### config.mk
export PLATFORM = asap7
export DESIGN_NAME = collatz_stream_gen
export DESIGN_NICKNAME = d
export VERILOG_FILES = /design/src/rtl/collatz_stream_gen.sv
export SDC_FILE = /design/constraint.sdc
export NUM_CORES = 1
export LEC_CHECK = 0
export BUFFER_PORTS_ARGS = -buffer_cell BUFx2_ASAP7_75t_R
export CORE_MARGIN = 1
export CORE_UTILIZATION = 30
export CORNER = TC
export DETAILED_ROUTE_END_ITERATION = 6
export SETUP_SLACK_MARGIN = 15.0
export SLEW_MARGIN = 40
export SYNTH_ARGS = -nofsm -noshare
export SYNTH_HDL_FRONTEND = slang
export SYNTH_SLANG_ARGS = --single-unit
### constraint.sdc
# times in ps, capacitances in fF
create_clock -name clk -period 470 [get_ports clk]
set_clock_uncertainty 20 [all_clocks]
set_input_delay 70.5 -clock clk [delete_from_list [all_inputs] [get_ports clk]]
set_output_delay 70.5 -clock clk [all_outputs]
set_load 2 [all_outputs]
### src/rtl/collatz_stream_gen.sv
// Collatz sequence stream source: loads a seed on start and emits n, ..., 1 under a
// valid/ready handshake, reporting beats transferred and arithmetic overflow.
module collatz_stream_gen #(
    parameter int WIDTH = 32,
    parameter int CNT_W = 16
) (
    input  logic             clk,
    input  logic             rst,
    input  logic             start,
    input  logic [WIDTH-1:0] n,
    input  logic             ready,
    output logic [WIDTH-1:0] data_out,
    output logic             valid,
    output logic             done,
    output logic [CNT_W-1:0] count,
    output logic             overflow
);

    localparam logic [1:0] S_IDLE = 2'd0;
    localparam logic [1:0] S_EMIT = 2'd1;
    localparam logic [1:0] S_DONE = 2'd2;

    logic [1:0]       r_state;
    logic [WIDTH-1:0] r_data;
    logic             r_valid;
    logic             r_done;
    logic [CNT_W-1:0] r_count;
    logic             r_ovf;

    logic [WIDTH+1:0] w_triple;
    logic             w_xfer;
    logic             w_is_one;
    logic             w_odd_ovf;

    function automatic logic [CNT_W-1:0] sat_inc(input logic [CNT_W-1:0] c);
        return (&c) ? c : c + 1'b1;
    endfunction

    // 3x+1 built as x + 2x + 1 with two guard bits so overflow is visible.
    assign w_triple  = {2'b00, r_data} + {1'b0, r_data, 1'b0} + {{(WIDTH+1){1'b0}}, 1'b1};
    assign w_odd_ovf = r_data[0] && (w_triple[WIDTH+1:WIDTH] != 2'b00);
    assign w_is_one  = (r_data == WIDTH'(1));
    assign w_xfer    = r_valid && ready;

    always_ff @(posedge clk) begin
        if (rst) begin
            r_state <= S_IDLE;
            r_data  <= '0;
            r_valid <= 1'b0;
            r_done  <= 1'b0;
            r_count <= '0;
            r_ovf   <= 1'b0;
        end else begin
            case (r_state)
                S_IDLE, S_DONE: begin
                    if (start) begin
                        r_count <= '0;
                        r_ovf   <= 1'b0;
                        if (n == '0) begin
                            r_state <= S_DONE;
                            r_done  <= 1'b1;
                            r_valid <= 1'b0;
                        end else begin
                            r_state <= S_EMIT;
                            r_data  <= n;
                            r_valid <= 1'b1;
                            r_done  <= 1'b0;
                        end
                    end
                end
                S_EMIT: begin
                    if (w_xfer) begin
                        r_count <= sat_inc(r_count);
                        if (w_is_one) begin
                            r_valid <= 1'b0;
                            r_done  <= 1'b1;
                            r_state <= S_DONE;
                        end else if (!r_data[0]) begin
                            r_data <= r_data >> 1;
                        end else if (w_odd_ovf) begin
                            // The out-of-range element is dropped, never presented.
                            r_valid <= 1'b0;
                            r_done  <= 1'b1;
                            r_ovf   <= 1'b1;
                            r_state <= S_DONE;
                        end else begin
                            r_data <= w_triple[WIDTH-1:0];
                        end
                    end
                end
                default: r_state <= S_IDLE;
            endcase
        end
    end

    assign data_out = r_data;
    assign valid    = r_valid;
    assign done     = r_done;
    assign count    = r_count;
    assign overflow = r_ovf;

endmodule

; After elaboration in Yosys (flattened, before gate mapping)
; Cells that the tools add are included.
[classes]
addsub = 3
n_eq_ne = 13
muxes = 36
n_reduce_logical = 14
[ops]
columns = operator, n
row1 = two-way mux 32 bit, 6
row2 = case mux 32 bit (2 select lines), 1
row3 = two-way mux 16 bit, 3
row4 = adder 32 x 33 -> 34 bit, 1
row5 = "adder 34 x 1 -> 34 bit, second input constant", 1
row6 = "== test 32 x 1 -> 1 bit, second input constant", 1
row7 = logical NOT 32 bit, 1
row8 = case mux 16 bit (2 select lines), 1
row9 = "adder 16 x 1 -> 16 bit, second input constant", 1
row10 = AND reduction 16 bit, 1
row11 = two-way mux 1 bit, 15
row12 = "!= test 2 bit, second input constant", 7
row13 = two-way mux 2 bit, 6
row14 = AND reduction 6 bit, 2
row15 = AND reduction 5 bit, 2
row16 = "!= test 3 bit, second input constant", 3
row17 = AND reduction 4 bit, 2
row18 = case mux 1 bit (2 select lines), 3
row19 = case mux 2 bit (2 select lines), 1
row20 = nonzero test 2 bit, 2
row21 = "== test 2 x 1 -> 1 bit, second input constant", 1
row22 = "== test 2 bit, second input constant", 1
row23 = logical AND 1 bit, 2
row24 = logical NOT 2 bit, 1
row25 = OR reduction 2 bit, 1
[totals]
regBits = 53
input_bits = 36
out_inout_bits = 51
word_cells = 73

; Logic depth before layout (Yosys ltp)
; Gate-level depths: netlist of run 1.
[logic_depth]
word_depth = 9
depth_mapped = 11
mapped_depth_nobuf = 10

; Least setup slack after synthesis of run 1
; Ideal clock, no wire load.
[synth_timing]
path_kind = register -> register
start = register r_data[0] (netlist: data_out[0])
end = register r_data[23] (netlist: data_out[23])
setup_time_ps = 20.3
arrival_time_ps = 371.5
required_ps = 429.7
path_slack_ps = 58.2
path_stages_with_launch = 12
n_path_buf = 2
synth_period_minus_slack_ps = 411.8
path_cell_list = DFFHQNx1 > BUFx2 > OA21x2 > AOI21x1 > AO222x2 > AOI221x1 > AOI211x1 > OAI21x1 > BUFx6f > AND2x4 > OA211x2 > AO32x2
[synth_between]
elab_chain_cells = 7
elab_cells_between_ends = 13
cone_classes = add/sub: 2 / eq/ne: 3 / mux: 5 / reduce/logical: 3
[synth_rtl]
columns = item, line
row1 = from (decl), 24  ; logic [WIDTH-1:0] r_data;
row2 = from (signal assigned), 65  ; r_data <= n;
row3 = from (signal assigned), 79  ; r_data <= r_data >> 1;
row4 = from (signal assigned), 87  ; r_data <= w_triple[WIDTH-1:0];
row5 = adder 32 x 33 -> 34 bit, 40  ; assign w_triple = {2'b00, r_data} + {1'b0, r_data, 1'b0} + {{(WIDTH+1){1'b0}}, 1'b1};
row6 = adder 34 x 1 -> 34 bit, 40
row7 = two-way mux 32 bit, 80  ; end else if (w_odd_ovf) begin
row8 = two-way mux 32 bit, 78  ; end else if (!r_data[0]) begin
row9 = two-way mux 32 bit, 74  ; if (w_is_one) begin
row10 = two-way mux 32 bit, 72  ; if (w_xfer) begin
row11 = case mux 32 bit (2 select lines), 54  ; case (r_state)
; Parallel ways exist; a longest one is shown, timed or not. The select of a mux whose other input is x is not followed.
; A chain may end at the register's enable or synchronous reset.

; Final worst setup path of run 1
[layout_timing]
start = register r_data[4] (netlist: data_out[4])
end = register r_data[15] (netlist: data_out[15])
; Same word-level chain as after synthesis.

==> flow_summary.ini, run 1 <==
[setup_path]
crit_path_frequent_cell = BUFx3
path_buf_inv = 3
critPathSlowestCell = DFFHQNx1
crit_path_max_fanout = 21
crit_chain = BUFx3 > INVx1 > AO222x2 > AOI221x1 > AOI211x1 > OAI21x1 > BUFx3 > OA211x2 > AO32x1
setup.worst_path.end_class = flop
critPathKind = flop to flop
cp_top_family = compound AO/OA/AOI/OAI gates
required_ps = 501
cp.arrival_ps = 471
startpoint_type = flop
cpPeakStageDelay_ps = 84

[routing]
wl_per_cell_um = 2.586
firstDrtPassIters = 4
vias = 7315
wl_m4_um = 217
drt_iter0_markers = 184
antenna_left = 0
wl_m3_um = 1119
drc = 0
avgViaCountPerCell = 8.266
routed_wl_um = 2289
wl_m2_um = 882

[sta]
holdWs_ps = 11.45
fmax_mhz = 2276
min_period_over_period_pct = 93.49
worstMarginPinSlew_ps = 112.9
grt_setup_unrepaired = no
finalCriticalPeriod_ps = 439.4
setup_viol = 0
hold_viol = 0
drv_slew = 0
fin_tns_setup_ps = 0
slew_headroom_pct = 64.73
setup_ws_ps = 30.57

[synthesis]
yosysSeqAreaShare_pct = 18.65
yosys.area.top_type = DFFHQNx1
synth_top_area_share_pct = 18.65
avgSynthCellArea_um2 = 0.1205
synth_fp_nets = 725
yosysWarningCount = 1
synth.distinct_cells = 48
yosys-top-cells-count = DFFHQNx1, OA21x2, INVx1
ys_seq_elements = 53
netlist_area_um2 = 82.87
synth_area_leaders = DFFHQNx1, OA21x2, XNOR2x2
synthArstFlopShare_pct = 0
synthCells = 688
yosysMostFrequentCell = DFFHQNx1
synth-main-ff-cell = DFFHQNx1

[clock_tree]
clock_path_buffers = 2
cts_sinks = 53
cts_setup_buffers = 0
clkLatencyLatePin_ps = 63
cts-root-buf = BUFx4
ctsHoldBuffers = 0
cts_buffers = 5
cts_tree = done
post_cts_resized = 0
path_clk_slew_ps = 34
htree_levels = 2

[floorplanning]
die_area_um2 = 346.7
fp.dieH_um = 18.62
fp.coreArea_um2 = 273.0
die_w_um = 18.62
initial_core_util_pct = 30.35
pin_count = 87
rows = 61

[power_and_ir_drop]
clock_power_share_pct = 10.8
combPwrFrac_pct = 61.4
p_leak_nw = 81.84
power_frac_seq_pct = 27.8
power.density_nw_per_um2 = 7484
swShare_pct = 42.93
peakVddDrop_v = 0.001841
p_sw_mw = 0.2966
internal-power_mw = 0.3942

[layout]
multi_input_area_um2 = 59.01
regArea_um2 = 15.48
fin_util_pct = 33.81
diodes = 0
drive_gt1_share_pct = 47.31
nNetsFinal = 799
fill_cells = 1337
area_growth_pct = 11.40

[global_routing]
first_global_vias = 6465
grtUsagem3_pct = 15.90
grt_overflow = 0
grt_usage_pct = 7.875
m4_usage_pct = 1.608
grt_first_pass_wirelength_um = 3501
busiest_layer = M2
grt_max_degree = 51
gr-usage-m2_pct = 19.07

[outcome]
outcome = completed

[placement]
pre_cts_ws_ps = 23.40
io_buffer_count = 86
dp_hpwl_um = 1739
gp_congestion = 0.5638

[hold_path]
hold_class = input port to flop

[job]
max_cap_violations = 0
-- registers in the layout, indices dropped and copies added (netlist names) --
name      count
data_out     32
count        16
r_state       2
done          1
overflow      1
valid         1
-- layer usage --
layer,vias up,share of wire [%]
M6,0,0
M3,524,49
M7,-,0
M5,0,3.0
M1,2735,-
M4,74,9.5
M2,3982,39
-- metrics by stage --
| stage | total power, mW | instances | area, um2 |
|---|---|---|---|
| CTS | 0.6917 | 885 | 92.29 |
| finish | 0.6909 | 885 | 92.32 |
| detailed placement | 0.6196 | 877 | 91.27 |
| global route | 0.7164 | 885 | 92.32 |
| global placement | 0.6200 | 877 | 91.27 |
| floorplan | 0.5507 | 688 | 82.87 |
-- power groups by stage --
stage / Clock [mW] / Combinational [mW] / Sequential, mW
final: 0.0745 / 0.424 / 0.192
after global routing: 0.0800 / 0.442 / 0.194
after CTS: 0.0767 / 0.423 / 0.192
after detailed placement: 0 / 0.422 / 0.198
after global placement: 0 / 0.422 / 0.198
after floorplan: 0 / 0.372 / 0.179
-- cells by family after synthesis --
group / count (synthesis) / share of synthesized area [%]
buf+inv: 123 / 10.15
flops: 53 / 18.65
xor+xnor: 55 / 10.66
compound gates: 252 / 36.77
simple gates: 204 / 23.52
fa+ha+maj: 1 / 0.2463
-- layout by cell type (no fill, tap or decap), types with 2 or more instances in the layout --
cell type / Yosys / final
XOR2x2: 23 / 23
BUFx6f: 7 / 3
NAND2x1: 39 / 39
INVx3: 1 / 2
INVx2: 15 / 15
OA33x2: 2 / 2
INVx1: 42 / 42
OR4x1: 38 / 38
AOI211x1: 6 / 6
OA211x2: 34 / 34
OR5x1: 15 / 15
AOI22x1: 10 / 10
AND3x1: 22 / 22
OR3x1: 30 / 30
AO211x2: 2 / 2
BUFx4: 0 / 5
XNOR2x2: 31 / 31
NOR2x1: 8 / 8
AND4x1: 4 / 4
BUFx2: 38 / 86
OA22x2: 12 / 12
AO22x1: 13 / 13
NAND3x1: 2 / 2
AO221x1: 27 / 27
AO21x1: 33 / 33
AND2x2: 27 / 27
AOI21x1: 14 / 14
DFFHQNx1: 53 / 51
OAI22x1: 5 / 5
OAI21x1: 10 / 10
OA21x2: 49 / 49
AND2x4: 3 / 3
OR2x2: 12 / 12
BUFx3: 16 / 42
DFFHQNx2: 0 / 2
AO32x1: 29 / 29
-- worst reg2reg max path: cells and delay by family (launching register included) --
kind	cells	stage delay [ps]
buf+inv	3	101
compound gates	6	224
flops	1	84
-- cell type report --
cell class	count	share of cell area [%]
Tap cell	122	3.853
Inverter	59	3.111
Clock inverter	3	0.5527
Clock buffer	5	0.5527
Timing Repair Buffer	131	11.24
Multi-Input combinational cell	512	63.91
Sequential cell	53	16.77
-- final timing paths --
check | start | slack, ps | cells past startpoint | endpoint
setup / recovery | data_out[4]$_SDFFE_PP0P_ | 31 | 9 | data_out[15]$_SDFFE_PP0P_
hold / removal | rst | 11 | 2 | count[0]$_SDFFE_PP0P_
setup reg to reg | data_out[4]$_SDFFE_PP0P_ | 31 | 9 | data_out[15]$_SDFFE_PP0P_
hold reg to reg | overflow$_SDFFE_PP0P_ | 32 | 1 | overflow$_SDFFE_PP0P_
Note: power is estimated with default switching activity, not from simulation.
==> inputs of run 2 (changes only) <==
--- a/config.mk
+++ b/config.mk
@@ -6,10 +6,13 @@
 export NUM_CORES = 1
 export LEC_CHECK = 0
 export BUFFER_PORTS_ARGS = -buffer_cell BUFx2_ASAP7_75t_R
+export CELL_PAD_IN_SITES_DETAIL_PLACEMENT = 0
+export CELL_PAD_IN_SITES_GLOBAL_PLACEMENT = 1
 export CORE_MARGIN = 1
 export CORE_UTILIZATION = 30
 export CORNER = TC
 export DETAILED_ROUTE_END_ITERATION = 6
+export PLACE_DENSITY_LB_ADDON = 0.1
 export SETUP_SLACK_MARGIN = 15.0
 export SLEW_MARGIN = 40
 export SYNTH_ARGS = -nofsm -noshare
==> run 2 against run 1 <==
  * Critical path depth is 1 higher
  * Final cell count is 0.45% higher
  * Sequential power hardly changed
  * Largest cell class unchanged
  * Largest power group unchanged
  * Highest routed layer unchanged
==> flow_summary.ini, run 2 (synthesis results as in run 1) <==
[outcome]
outcome = completed

[sta]
fin_tns_setup_ps = 0
setup_ws_ps = 31.04
min_period_over_period_pct = 93.40
setup_viol = 0
drv_slew = 0
worstMarginPinSlew_ps = 97.11
slew_headroom_pct = 69.65
fmax_mhz = 2278
holdWs_ps = 10.58
grt_setup_unrepaired = no
finalCriticalPeriod_ps = 439.0
hold_viol = 0

[routing]
firstDrtPassIters = 4
wl_per_cell_um = 2.886
drc = 0
drt_iter0_markers = 239
antenna_left = 0
avgViaCountPerCell = 8.240
vias = 7325
routed_wl_um = 2566

[layout]
mostFrequentLayoutCell = BUFx2
largest_register_ffs = 32
fin_util_pct = 34.10
nNetsFinal = 803
fin_area_um2 = 93.09
fill_cells = 1418
diodes = 0
drive_gt1_share_pct = 47.98
final_cells = 889
layout_common_cells = BUFx2, OA21x2, DFFHQNx1, BUFx3, INVx1
area_growth_pct = 12.33

[global_routing]
grt_first_pass_wirelength_um = 3777
grt_usage_pct = 8.676
grt_overflow = 0
first_global_vias = 6614
grt_max_degree = 40

[floorplanning]
pin_count = 87
rows = 61
die_w_um = 18.62
fp.dieH_um = 18.62
die_area_um2 = 346.7
initial_core_util_pct = 30.35
fp.coreArea_um2 = 273.0

[power_and_ir_drop]
internal-power_mw = 0.3973
clock_power_share_pct = 11.2
p_leak_nw = 82.84
peakVddDrop_v = 0.001779
p_sw_mw = 0.3049
power.density_nw_per_um2 = 7544
combPwrFrac_pct = 61.0
swShare_pct = 43.42
p_total_mw = 0.7023
power_frac_seq_pct = 27.8

[setup_path]
required_ps = 503
critPathKind = flop to flop
cp.arrival_ps = 472
setup.worst_path.end_class = flop
crit_path_max_fanout = 5
startpoint_type = flop

[placement]
gp_congestion = 0.5834
pre_cts_ws_ps = 16.35
dp_hpwl_um = 1964
placed_cell_area_um2 = 91.13
dp.cells = 874
io_buffer_count = 86

[clock_tree]
cts_sinks = 53
cts_buffers = 5
cts_tree = done
ctsHoldBuffers = 0
cts-root-buf = BUFx4
clkLatencyLatePin_ps = 64
path_clk_slew_ps = 37
clock_path_buffers = 2
htree_levels = 2

[hold_path]
hold_class = input port to flop

[job]
max_cap_violations = 0
==> run 2: changes by cell type in the layout (fill, tap and decap cells not counted), sizes merged <==
cell     before  now
INV          61   60
CKINVDC       1    2
BUF         136  140
==> run 2: what timing repair did <==
| action | CTS | global route |
|---|---|---|
| gates resized for setup | 0 | 5 |
| setup endpoints to repair | 0 | 26 |
| setup buffers | 0 | 7 |
==> run 2: layout make-up <==
type / instances / area [um2] / share of cell area [%]
timing repair buffer: 135 / 10.85 / 11.65
inverter: 59 / 2.872 / 3.085
tap: 122 / 3.558 / 3.821
multi-input combinational: 512 / 59.01 / 63.38
sequential: 53 / 15.53 / 16.68
clock buffer: 5 / 0.5103 / 0.5482
clock inverter: 3 / 0.7727 / 0.8301
==> run 2: power groups by stage <==
stage	combinational (mW)	clock [mW]	sequential, mW
final	0.428	0.0790	0.195
after global routing	0.447	0.0847	0.197
after global placement	0.423	0	0.202
after detailed placement	0.423	0	0.201
after floorplan	0.372	0	0.179
after CTS	0.424	0.0815	0.195
==> run 2: per-layer routing <==
metal	share of wire (%)	routed length (um)	global-route usage, %	vias to the layer above
M7	0	0	0	-
M6	0	0	0	0
M5	3.2	82	1.921	0
M4	6.4	164	1.540	75
M3	50	1279	18.04	389
M2	41	1040	20.53	4118
M1	-	-	-	2743
==> run 2: critical path, stage by stage, from the launching register on <==
cell      delay, ps
DFFHQNx2         82
FAx1             41
INVx1            26
OA21x2           31
AO221x1          37
AO221x1          45
OA211x2          38
OA21x2           19
XNOR2x2          30
AO221x1          25
AND4x1           29
==> run 2: path summary, 6_finish.rpt <==
kind	start	to	slack [ps]	cells past startpoint
worst max register to register	data_out[1]$_SDFFE_PP0P_	data_out[29]$_SDFFE_PP0P_	31	10
worst max-delay path	data_out[1]$_SDFFE_PP0P_	data_out[29]$_SDFFE_PP0P_	31	10
worst min-delay path	n[0]	data_out[0]$_SDFFE_PP0P_	11	3
worst min register to register	overflow$_SDFFE_PP0P_	overflow$_SDFFE_PP0P_	35	1
==> inputs of run 3 (changes only) <==
--- a/config.mk
+++ b/config.mk
@@ -5,13 +5,13 @@
 export SDC_FILE = /design/constraint.sdc
 export NUM_CORES = 1
 export LEC_CHECK = 0
-export BUFFER_PORTS_ARGS = -buffer_cell BUFx2_ASAP7_75t_R
 export CELL_PAD_IN_SITES_DETAIL_PLACEMENT = 0
 export CELL_PAD_IN_SITES_GLOBAL_PLACEMENT = 1
 export CORE_MARGIN = 1
 export CORE_UTILIZATION = 30
 export CORNER = TC
 export DETAILED_ROUTE_END_ITERATION = 6
+export DONT_BUFFER_PORTS = 1
 export PLACE_DENSITY_LB_ADDON = 0.1
 export SETUP_SLACK_MARGIN = 15.0
 export SLEW_MARGIN = 40
==> run 3 against run 2 <==
  * Power decreased by 2.1%
  * Design area decreased by 6.4%
  * Sequential share of layout area rose by 1.1 points
  * Die area is the same
  * Wire length rose by 2.0%
  * Register-to-register slack is essentially flat
  * Sequential power is 2% lower
  * Non-clock buffer count is 75 lower
==> flow_summary.ini, run 3 (synthesis results as in run 1) <==
[routing]
firstDrtPassIters = 4
drt_iter0_markers = 261
routed_wl_um = 2617
drc = 0
vias = 7064
antenna_left = 0
wl_per_cell_um = 3.215
avgViaCountPerCell = 8.678

[layout]
mostFrequentLayoutCell = BUFx3
layout_common_cells = BUFx3, OA21x2, DFFHQNx1, INVx1, NAND2x1
area_growth_pct = 5.172
fin_util_pct = 31.92
fin_area_um2 = 87.16
largest_register_ffs = 32
drive_gt1_share_pct = 42.34
nNetsFinal = 728
fill_cells = 1320
diodes = 0

[clock_tree]
clkLatencyLatePin_ps = 66
htree_levels = 2
cts_tree = done
clock_path_buffers = 2
cts_buffers = 5
cts-root-buf = BUFx4
cts_sinks = 53
path_clk_slew_ps = 34

[setup_path]
r2r_start = data_out[26]$_SDFFE_PP0P_
setup.worst_path.end_class = flop
rr_endpoint = data_out[0]$_SDFFE_PP0P_
required_ps = 503
cp.arrival_ps = 472
r2r_cells = 10
startpoint_type = flop
rrSetupSlack_ps = 31
critPathKind = flop to flop
crit_path_max_fanout = 30

[sta]
finalCriticalPeriod_ps = 438.6
fmax_mhz = 2280
drv_slew = 0
grt_setup_unrepaired = no
hold_viol = 0
min_period_over_period_pct = 93.33
holdWs_ps = 5.538
setup_viol = 0
worstMarginPinSlew_ps = 140.8
slew_headroom_pct = 56.01
fin_tns_setup_ps = 0

[global_routing]
grt_overflow = 0
first_global_vias = 6293
grt_max_degree = 42
grt_first_pass_wirelength_um = 3811
grt_usage_pct = 8.888

[outcome]
outcome = completed

[hold_path]
hp-start = start
whs_endpoint = r_state[0]$_SDFFE_PP0P_
min_path_cells = 2
hold_class = input port to flop

[floorplanning]
fp.dieH_um = 18.62
pin_count = 87
die_w_um = 18.62
die_area_um2 = 346.7
initial_core_util_pct = 30.35
rows = 61
fp.coreArea_um2 = 273.0

[power_and_ir_drop]
power.density_nw_per_um2 = 7893
p_leak_nw = 76.08
peakVddDrop_v = 0.002095

[placement]
dp_hpwl_um = 2025
placed_cell_area_um2 = 86.01
io_buffer_count = 0
gp_congestion = 0.6011

[job]
max_cap_violations = 0
==> run 3: changes by cell type in the layout (fill, tap and decap cells not counted), sizes merged <==
cell     before  now
CKINVDC       2    0
BUF         140   65
INV          60   62
==> run 3: cell type report <==
type / count / area (um2) / area share (%)
clock buffer: 5 / 0.5103 / 0.5855
clock inverter: 3 / 0.3645 / 0.4182
inverter: 59 / 2.887 / 3.312
multi-input combinational: 512 / 59.01 / 67.70
sequential: 53 / 15.51 / 17.80
tap: 122 / 3.558 / 4.082
timing repair buffer: 60 / 5.322 / 6.106
==> run 3: how the worst max path moves through the flow <==
stage / from / to / slack (ps) / depth (start not counted)
after floorplan: data_out[0]$_SDFFE_PP0P_ / data_out[23]$_SDFFE_PP0P_ / 58 / 11
after global placement: data_out[23]$_SDFFE_PP0P_ / data_out[30]$_SDFFE_PP0P_ / 31 / 10
after detailed placement: data_out[3]$_SDFFE_PP0P_ / data_out[18]$_SDFFE_PP0P_ / 23 / 9
after CTS: data_out[3]$_SDFFE_PP0P_ / data_out[25]$_SDFFE_PP0P_ / 21 / 9
after global routing: data_out[26]$_SDFFE_PP0P_ / data_out[0]$_SDFFE_PP0P_ / 15 / 10
final: data_out[26]$_SDFFE_PP0P_ / data_out[0]$_SDFFE_PP0P_ / 31 / 10
==> run 3: timing repair <==
item	in CTS	in global routing
gates resized for setup	0	4
setup endpoints to repair	0	27
setup buffers	0	0
hold buffers	3	0
hold endpoints to repair	11	0
==> run 3: metrics by stage <==
stage,power [mW],worst slack [ps],cells
2_1_floorplan,0.5507,58.23,688
3_3_place_gp,0.6130,30.97,803
3_5_place_dp,0.6121,22.84,803
4_1_cts,0.6904,21.02,814
5_1_grt,0.7133,15.12,814
6_report,0.6879,31.35,814
==> run 3: critical path, cell delays in order, from the launching register on <==
cell and delay, ps:
DFFHQNx1 91, INVx3 28, OR5x1 56, AND2x4 25, OR4x1 44, AO211x2 31, AND3x4 49, AOI211x1 25
AOI211x1 16, AOI211x1 18, BUFx2 22
==> run 3: layer usage <==
layer / vias to the layer above / routed length [um] / track usage, %
M2: 4030 / 1039 / 20.39
M4: 66 / 196 / 2.390
M6: 0 / 0 / 0
M5: 0 / 103 / 2.204
M1: 2593 / - / -
M7: - / 0 / 0
M3: 375 / 1277 / 18.22
==> run 3: power breakdown <==
part	internal [mW]	switching (mW)	total, mW
registers	0.160	0.0309	0.191
logic	0.201	0.216	0.417
clock network	0.0246	0.0553	0.0799
